## config.mk

```make
export PLATFORM = asap7
export DESIGN_NAME = rv32i_memarbiter
export DESIGN_NICKNAME = d
export VERILOG_FILES = /design/src/rtl/rv32i_memarbiter.sv
export SDC_FILE = /design/constraint.sdc
export NUM_CORES = 1
export LEC_CHECK = 0
export BUFFER_PORTS_ARGS = -buffer_cell BUFx4_ASAP7_75t_R
export CAP_MARGIN = 20
export CORE_ASPECT_RATIO = 1.25
export CORE_MARGIN = 1
export CORE_UTILIZATION = 34
export CORNER = TC
export CTS_CLUSTER_DIAMETER = 40
export DETAILED_ROUTE_END_ITERATION = 6
export PLACE_DENSITY = 0.89
export SLEW_MARGIN = 20
export SYNTH_ARGS = -nofsm -noshare
export SYNTH_HDL_FRONTEND = slang
export SYNTH_SLANG_ARGS = --single-unit
```

## constraint.sdc

```tcl
# times in ps, capacitances in fF
create_clock -name clk -period 840 [get_ports clk]
set_clock_uncertainty 5 [all_clocks]
set_input_delay 168 -clock clk [delete_from_list [all_inputs] [get_ports clk]]
set_output_delay 168 -clock clk [all_outputs]
set_load 3 [all_outputs]
```

## src/rtl/rv32i_memarbiter.sv

```systemverilog
// rtl/rv32i_memarbiter.sv - IF/MEM arbiter for a single-ported word memory
// Data has priority; a starvation counter forces a fetch after STARVE_LIMIT data grants.
module rv32i_memarbiter #(
   parameter int unsigned STARVE_LIMIT = 4
) (
   input  logic        clk,
   input  logic        reset,

   input  logic        if_req,
   input  logic [29:0] if_addr,
   output logic        if_gnt,
   output logic [31:0] if_rdata,
   output logic        if_rvalid,

   input  logic        d_req,
   input  logic        d_we,
   input  logic [3:0]  d_be,
   input  logic [29:0] d_addr,
   input  logic [31:0] d_wdata,
   output logic        d_gnt,
   output logic [31:0] d_rdata,
   output logic        d_rvalid,

   output logic        mem_req,
   output logic        mem_we,
   output logic [3:0]  mem_be,
   output logic [29:0] mem_addr,
   output logic [31:0] mem_wdata,
   input  logic        mem_ready,
   input  logic [31:0] mem_rdata
);

   typedef enum logic {
      ST_ARB  = 1'b0,
      ST_HOLD = 1'b1
   } state_t;

   localparam logic [3:0] LIMIT = 4'(STARVE_LIMIT);

   state_t      state;
   state_t      state_nxt;
   logic        owner_d;
   logic        owner_d_nxt;
   logic [3:0]  starve_cnt;
   logic        resp_valid;
   logic        resp_owner_d;

   logic        starved;
   logic        arb_d;
   logic        sel_d;
   logic        accept;

   // Fetch wins a simultaneous request only once data has been granted LIMIT times in a row.
   assign starved = (starve_cnt == LIMIT) && if_req;
   assign arb_d   = d_req && !starved;

   always_ff @(posedge clk or negedge reset) begin
      if (!reset) begin
         state   <= ST_ARB;
         owner_d <= 1'b0;
      end else begin
         state   <= state_nxt;
         owner_d <= owner_d_nxt;
      end
   end

   always_comb begin
      state_nxt   = state;
      owner_d_nxt = owner_d;
      case (state)
         ST_ARB: begin
            if ((if_req || d_req) && !mem_ready) begin
               state_nxt   = ST_HOLD;
               owner_d_nxt = arb_d;
            end
         end
         ST_HOLD: begin
            if (mem_ready)
               state_nxt = ST_ARB;
         end
      endcase
   end

   // Outputs: in HOLD the frozen owner drives memory, otherwise the current winner.
   always_comb begin
      sel_d     = (state == ST_HOLD) ? owner_d : arb_d;
      mem_req   = 1'b0;
      mem_we    = 1'b0;
      mem_be    = 4'b1111;
      mem_addr  = if_addr;
      mem_wdata = 32'h0;
      if (reset) begin
         if (state == ST_HOLD)
            mem_req = owner_d ? d_req : if_req;
         else
            mem_req = if_req || d_req;
      end
      if (sel_d) begin
         mem_we    = d_we;
         mem_be    = d_we ? d_be : 4'b1111;
         mem_addr  = d_addr;
         mem_wdata = d_wdata;
      end
      accept = mem_req && mem_ready;
      if_gnt = accept && !sel_d;
      d_gnt  = accept && sel_d;
   end

   always_ff @(posedge clk or negedge reset) begin
      if (!reset) begin
         starve_cnt <= 4'd0;
      end else if (!if_req || if_gnt) begin
         starve_cnt <= 4'd0;
      end else if (d_gnt && (starve_cnt != LIMIT)) begin
         starve_cnt <= starve_cnt + 4'd1;
      end
   end

   // Stores produce no response; every accepted read returns data the next cycle.
   always_ff @(posedge clk or negedge reset) begin
      if (!reset) begin
         resp_valid   <= 1'b0;
         resp_owner_d <= 1'b0;
      end else begin
         resp_valid   <= accept && !(sel_d && d_we);
         resp_owner_d <= sel_d;
      end
   end

   assign if_rvalid = resp_valid && !resp_owner_d;
   assign d_rvalid  = resp_valid && resp_owner_d;
   assign if_rdata  = mem_rdata;
   assign d_rdata   = mem_rdata;

endmodule

```

==> flow_summary.ini, run 1 <==
[outcome]
status = completed

[power]
p_comb_frac = 0.796
switching_share = 0.376
power_frac_clock = 0.093
intPower_mw = 0.0503
powerDensity_mw_per_mm2 = 2240
ir_drop_mv = 0.397
cellLeakagePower_nw = 36.5
seq_power_share = 0.111
p_switching_mw = 0.0303

[route]
firstDrtPassIters = 3
viasPerCell = 5.73
drc = 0
drt_iter0_markers = 3
wl_per_cell_microns = 1.83
drt_wl_total_microns = 737
antenna_left = 0
num_vias = 2311

[floorplanning]
die_h_microns = 10.9
core_area_sq_um = 61.1
start_util = 0.352
ios = 270
die_x_microns = 9.12
row_count = 32
die_area_sq_um = 99.3

[clocking]
holdBufCountCts = 0
clkTransAtPathRegs_ps = 15
cts_buffers = 3
numClockSinks = 8
cts_setup_buffers = 0
post_cts_resize_count = 0
cts_tree = built
clock_latency_ps = 38
htreeDepth = 1
clockBufferDepth = 2
cts-root-buf = BUFx2

[sta]
rsz0062_at_grt = false
relSlewSlack = 0.478
tns_ps = 0
tightest_slew_ps = 167
finalCritPeriodShare = 0.837
post-route-min-period_ps = 703
fmax_mhz = 1420
setup-violations-final = 0
hold_viol = 0
drv_slew = 0

[layout]
antenna_cells = 0
layout.nets = 475
utilization = 0.590
area_growth_pct = 67.5
drive_gt1_frac = 0.776

[setup_path]
worst-path-max-fanout = 46
critical_path.endpoint = mem_wdata[10]
cp.arrival_ps = 530
cp-start-kind = input port
cp.required_ps = 667
crit_path_end_kind = output pin
r2r-end = starve_cnt[1]
path_class = in2out
cp-startpoint = if_req
reg2reg_from = starve_cnt[2]
rrSetupSlack_ps = 406
r2r_cells = 7

[min_path]
hold_depth = 2
hp-start = starve_cnt[3]
hold_class = reg2reg

[global_routing]
grt_max_degree = 47
grt_pass1_wl_mm = 1.10
grt_util_all_layers = 0.0871
grt_pass1_vias = 2348
grt_overflow = 0

[place]
gp_congestion = 0.596
io_buffer_count = 173
hpwl_microns = 645

[yosys]
syn_inst = 230
synth_warnings = 1
ys_types = 23
synth-seq-area-share = 0.141
syn_area_sq_um = 21.5
synth-seq-cells = 8
synth_area_per_cell_sq_um = 0.0936

[flow_run]
maxCapViolCount = 0
cell usage after synthesis:
cell type | count | share of area
AND4x1 | 1 | 0.0047
AO22x1 | 2 | 0.012
OR2x2 | 6 | 0.024
XNOR2x2 | 1 | 0.0075
NAND2x1 | 4 | 0.016
INVx2 | 2 | 0.0054
INVx1 | 9 | 0.018
BUFx2 | 70 | 0.24
TIEHIx1 | 1 | 0.0020
AO21x1 | 32 | 0.13
OAI21x1 | 1 | 0.0054
AO211x2 | 1 | 0.011
OR3x1 | 1 | 0.0041
OR4x1 | 1 | 0.0047
OA21x2 | 3 | 0.014
AND2x2 | 73 | 0.30
AND5x1 | 1 | 0.0054
BUFx3 | 4 | 0.016
AO32x1 | 3 | 0.016
BUFx6f | 1 | 0.0068
AND3x1 | 4 | 0.016
DFFASRHQNx1 | 8 | 0.14
NOR2x1 | 1 | 0.0041
kinds of logic after synthesis:
group,synth area share
AO/OA/AOI/OAI,0.189
XOR/XNOR,0.00745
buffers and inverters,0.284
flip-flops,0.141
other,0.00203
AND/OR/NAND/NOR,0.377
flip-flops by register name, summed over array words and instances, names as in the netlist:
signal / cells
state: 1
owner_d: 1
resp_valid: 1
starve_cnt: 4
resp_owner_d: 1
layout make-up:
cell class | instances | area [sq um]
clock buffer | 3 | 0.219
fill | 342 | 25.1
inverter | 11 | 0.510
multi-input combinational | 135 | 12.3
sequential | 8 | 3.03
tap | 64 | 1.87
tie | 8 | 0.350
timing repair buffer | 174 | 17.7
power groups by stage:
stage | sequential, mW | combinational [mW] | clock (mW)
after floorplan | 0.00899 | 0.0435 | 0
after global placement | 0.00910 | 0.0641 | 0
after detailed placement | 0.00912 | 0.0645 | 0
after CTS | 0.00897 | 0.0647 | 0.00747
after global routing | 0.00902 | 0.0667 | 0.00789
final | 0.00894 | 0.0642 | 0.00748
metrics by stage:
step	instance area (sq um)	power, mW	worst slack [ps]	hold slack, ps	instances
after floorplan	21.8	0.0524	341	70.1	237
after global placement	35.8	0.0732	154	75.3	400
after detailed placement	35.8	0.0736	144	76.5	400
after CTS	36.1	0.0811	141	76.3	403
after global routing	36.1	0.0836	119	79.4	403
final	36.1	0.0806	137	76.1	403
placed cells by master (no fill, tap or decap), types with 2 or more instances in the layout:
master / synthesis / routed
DFFASRHQNx1: 8 / 8
OA21x2: 3 / 3
BUFx4: 0 / 173
AO21x1: 32 / 32
AND3x1: 4 / 4
BUFx2: 70 / 3
AO22x1: 2 / 2
INVx2: 2 / 2
INVx1: 9 / 9
NAND2x1: 4 / 4
AO32x1: 3 / 3
OR2x2: 6 / 6
TIEHIx1: 1 / 8
AND2x2: 73 / 73
how the worst min path moves through the flow:
stage | to | slack (ps)
finish | starve_cnt[3] | 76
global route | starve_cnt[3] | 79
CTS | starve_cnt[3] | 76
detailed placement | starve_cnt[3] | 77
global placement | owner_d | 75
floorplan | starve_cnt[3] | 70
critical path, cell delays in order:
cell	delay [ps]
BUFx4	28
AND5x1	45
OA21x2	65
INVx2	80
BUFx3	61
AND2x2	30
BUFx4	28
layer usage:
layer | GRT usage | share of wire | wire length [microns]
M5 | 0.0756 | 0.15 | 110
M3 | 0.156 | 0.40 | 295
M2 | 0.155 | 0.28 | 208
M6 | 0.00903 | 0.0095 | 7
M7 | 0 | 0 | 0
M4 | 0.0402 | 0.15 | 114
No activity file was read; power rests on OpenSTA's default activity.
==> run 2, diff against run 1 <==
--- a/config.mk
+++ b/config.mk
@@ -5,15 +5,16 @@
 export SDC_FILE = /design/constraint.sdc
 export NUM_CORES = 1
 export LEC_CHECK = 0
+export ABC_AREA = 1
 export BUFFER_PORTS_ARGS = -buffer_cell BUFx4_ASAP7_75t_R
 export CAP_MARGIN = 20
 export CORE_ASPECT_RATIO = 1.25
 export CORE_MARGIN = 1
-export CORE_UTILIZATION = 34
+export CORE_UTILIZATION = 33
 export CORNER = TC
 export CTS_CLUSTER_DIAMETER = 40
 export DETAILED_ROUTE_END_ITERATION = 6
-export PLACE_DENSITY = 0.89
+export PLACE_DENSITY = 0.83
 export SLEW_MARGIN = 20
 export SYNTH_ARGS = -nofsm -noshare
 export SYNTH_HDL_FRONTEND = slang
==> constraint.sdc (replaced) <==
# times in ps, capacitances in fF
create_clock -name clk -period 722 [get_ports clk]
set_clock_uncertainty 5 [all_clocks]
set_input_delay 144.4 -clock clk [delete_from_list [all_inputs] [get_ports clk]]
set_output_delay 144.4 -clock clk [all_outputs]
set_load 3 [all_outputs]
==> flow_summary.ini, run 2 <==
[setup_path]
worst-path-max-fanout = 65
cp-start-kind = input port
path_class = in2out
crit_path_end_kind = output pin
cp.required_ps = 573
r2r_cells = 9
cp.arrival_ps = 387

[layout]
drive_gt1_frac = 0.793
layout.nets = 484
largest_reg_flops = 4
layout_common_cells = BUFx4, AND2x2, AO21x2
final_common_cell = BUFx4
antenna_cells = 0
top_register = starve_cnt
area_growth_pct = 59.4
fill_cells = 398
final_cell_area_sq_um = 38.5
fin_cells = 418

[clocking]
numClockSinks = 8
clkTransAtPathRegs_ps = 14
cts_tree = built
clock_latency_ps = 37
holdBufCountCts = 0
cts-root-buf = BUFx2
cts_setup_buffers = 0
htreeDepth = 1
clockBufferDepth = 2
cts_buffers = 3
post_cts_resize_count = 0

[yosys]
synth-seq-cells = 8
synthAdderAreaFrac = 0
synth_top_area_frac = 0.232
ys_top_cells_by_area = AND2x2, BUFx2, DFFASRHQNx1
synth-seq-area-share = 0.126
async_flop_share = 1.00
synth_simple_gate_area_frac = 0.398
ys.flop_type = DFFASRHQNx1
ys_types = 24
synth_area_per_cell_sq_um = 0.101
yosysTopAreaCell = AND2x2
synth_warnings = 1
syn_inst = 240
synthTopCellsByCount = AND2x2, BUFx2, AO21x2, AO21x1, NOR2x1
synth_xor_area_frac = 0.0133
synth_comb_area_leader = simple AND/OR/NAND/NOR gates
syn_area_sq_um = 24.1
synth-compound-area-share = 0.188

[place]
hpwl_microns = 739
gp_congestion = 0.542
placed_area_sq_um = 38.2
io_buffer_count = 173
pre_cts_ws_ps = 195
dp_cells = 415

[min_path]
hold_depth = 2
hold_class = reg2reg

[global_routing]
grt_pass1_wl_mm = 1.18
grt_pass1_vias = 2373
grt_overflow = 0
grt_max_degree = 66
grt_util_all_layers = 0.0844

[sta]
post-route-min-period_ps = 536
tightest_slew_ps = 159
rsz0062_at_grt = false
fmax_mhz = 1860
fin_ws_ps = 186
relSlewSlack = 0.502
tns_ps = 0
setup-violations-final = 0
hold_viol = 0
drv_slew = 0
finalCritPeriodShare = 0.743

[floorplanning]
die_h_microns = 11.6
core_area_sq_um = 72.0
start_util = 0.335
die_area_sq_um = 112
ios = 270
die_x_microns = 9.65
row_count = 35

[power]
cellLeakagePower_nw = 37.1
powerDensity_mw_per_mm2 = 3480
ir_drop_mv = 0.682

[flow_run]
maxCapViolCount = 0

[route]
drt-m2-wl_microns = 241
drt_wl_total_microns = 834
wl_m3_microns = 288
wl_per_cell_microns = 2.00
drt_iter0_markers = 43
viasPerCell = 5.64
wl_m4_microns = 195
firstDrtPassIters = 2
antenna_left = 0
num_vias = 2356
drc = 0

[outcome]
status = completed
==> run 2: changes by cell type after synthesis, moves of 5 or more <==
cell,before,now
NAND3x1,0,7
NOR2x1,1,11
AND2x2,73,64
NAND2x2,0,5
AO21x2,0,21
AOI21x1,0,7
BUFx2,70,64
OR2x2,6,0
AO21x1,32,12
==> run 2: critical path, stage by stage <==
cell and delay, ps:
BUFx4 31, INVx1 21, OAI21x1 13, AOI21x1 13, BUFx3 71, AO21x2 46, BUFx4 27
==> run 2: path summary, 6_finish.rpt <==
kind	from	endpoint	slack, ps
max in group asynchronous	reset	starve_cnt[1]	596
setup / recovery	if_req	mem_addr[5]	186
hold reg to reg	starve_cnt[0]	starve_cnt[0]	86
setup reg to reg	starve_cnt[3]	starve_cnt[1]	370
hold / removal	starve_cnt[0]	starve_cnt[0]	86
min in group asynchronous	reset	state	100
==> run 2: cell families after synthesis <==
| group | count (synthesis) |
|---|---|
| compound gates | 44 |
| other cells | 1 |
| xor+xnor | 2 |
| flops | 8 |
| buf+inv | 88 |
| simple gates | 97 |
==> run 2: layout make-up <==
type	instances	area, sq um	share of cell area
Timing Repair Buffer	175	17.8	0.464
Multi-Input combinational cell	143	14.5	0.376
Sequential cell	8	3.03	0.0788
Tap cell	70	2.04	0.0531
Inverter	11	0.525	0.0136
Tie cell	8	0.350	0.00910
Clock buffer	3	0.219	0.00569
==> run 2: power breakdown <==
| part | total (mW) | switching, mW | leakage (nW) | internal, mW |
|---|---|---|---|---|
| sequential | 0.0155 | 0.00332 | 1.25 | 0.0122 |
| combinational | 0.110 | 0.0482 | 35.6 | 0.0616 |
| clock | 0.00834 | 0.00411 | 0.205 | 0.00424 |
==> run 2: through the flow <==
stage / util / power, mW / hold slack, ps
6_report: 0.535 / 0.134 / 86.2
5_1_grt: 0.535 / 0.138 / 87.6
4_1_cts: 0.535 / 0.135 / 85.8
3_5_place_dp: 0.532 / 0.126 / 86.5
3_3_place_gp: 0.532 / 0.125 / 84.6
2_1_floorplan: - / 0.0943 / 80.9
==> run 2: per-layer routing <==
layer,global-route usage,share of wire,vias up
M1,-,-,896
M2,0.155,0.29,1067
M3,0.133,0.35,216
M4,0.0764,0.23,132
M5,0.0549,0.12,45
M6,0.0119,0.011,0
M7,0,0,-
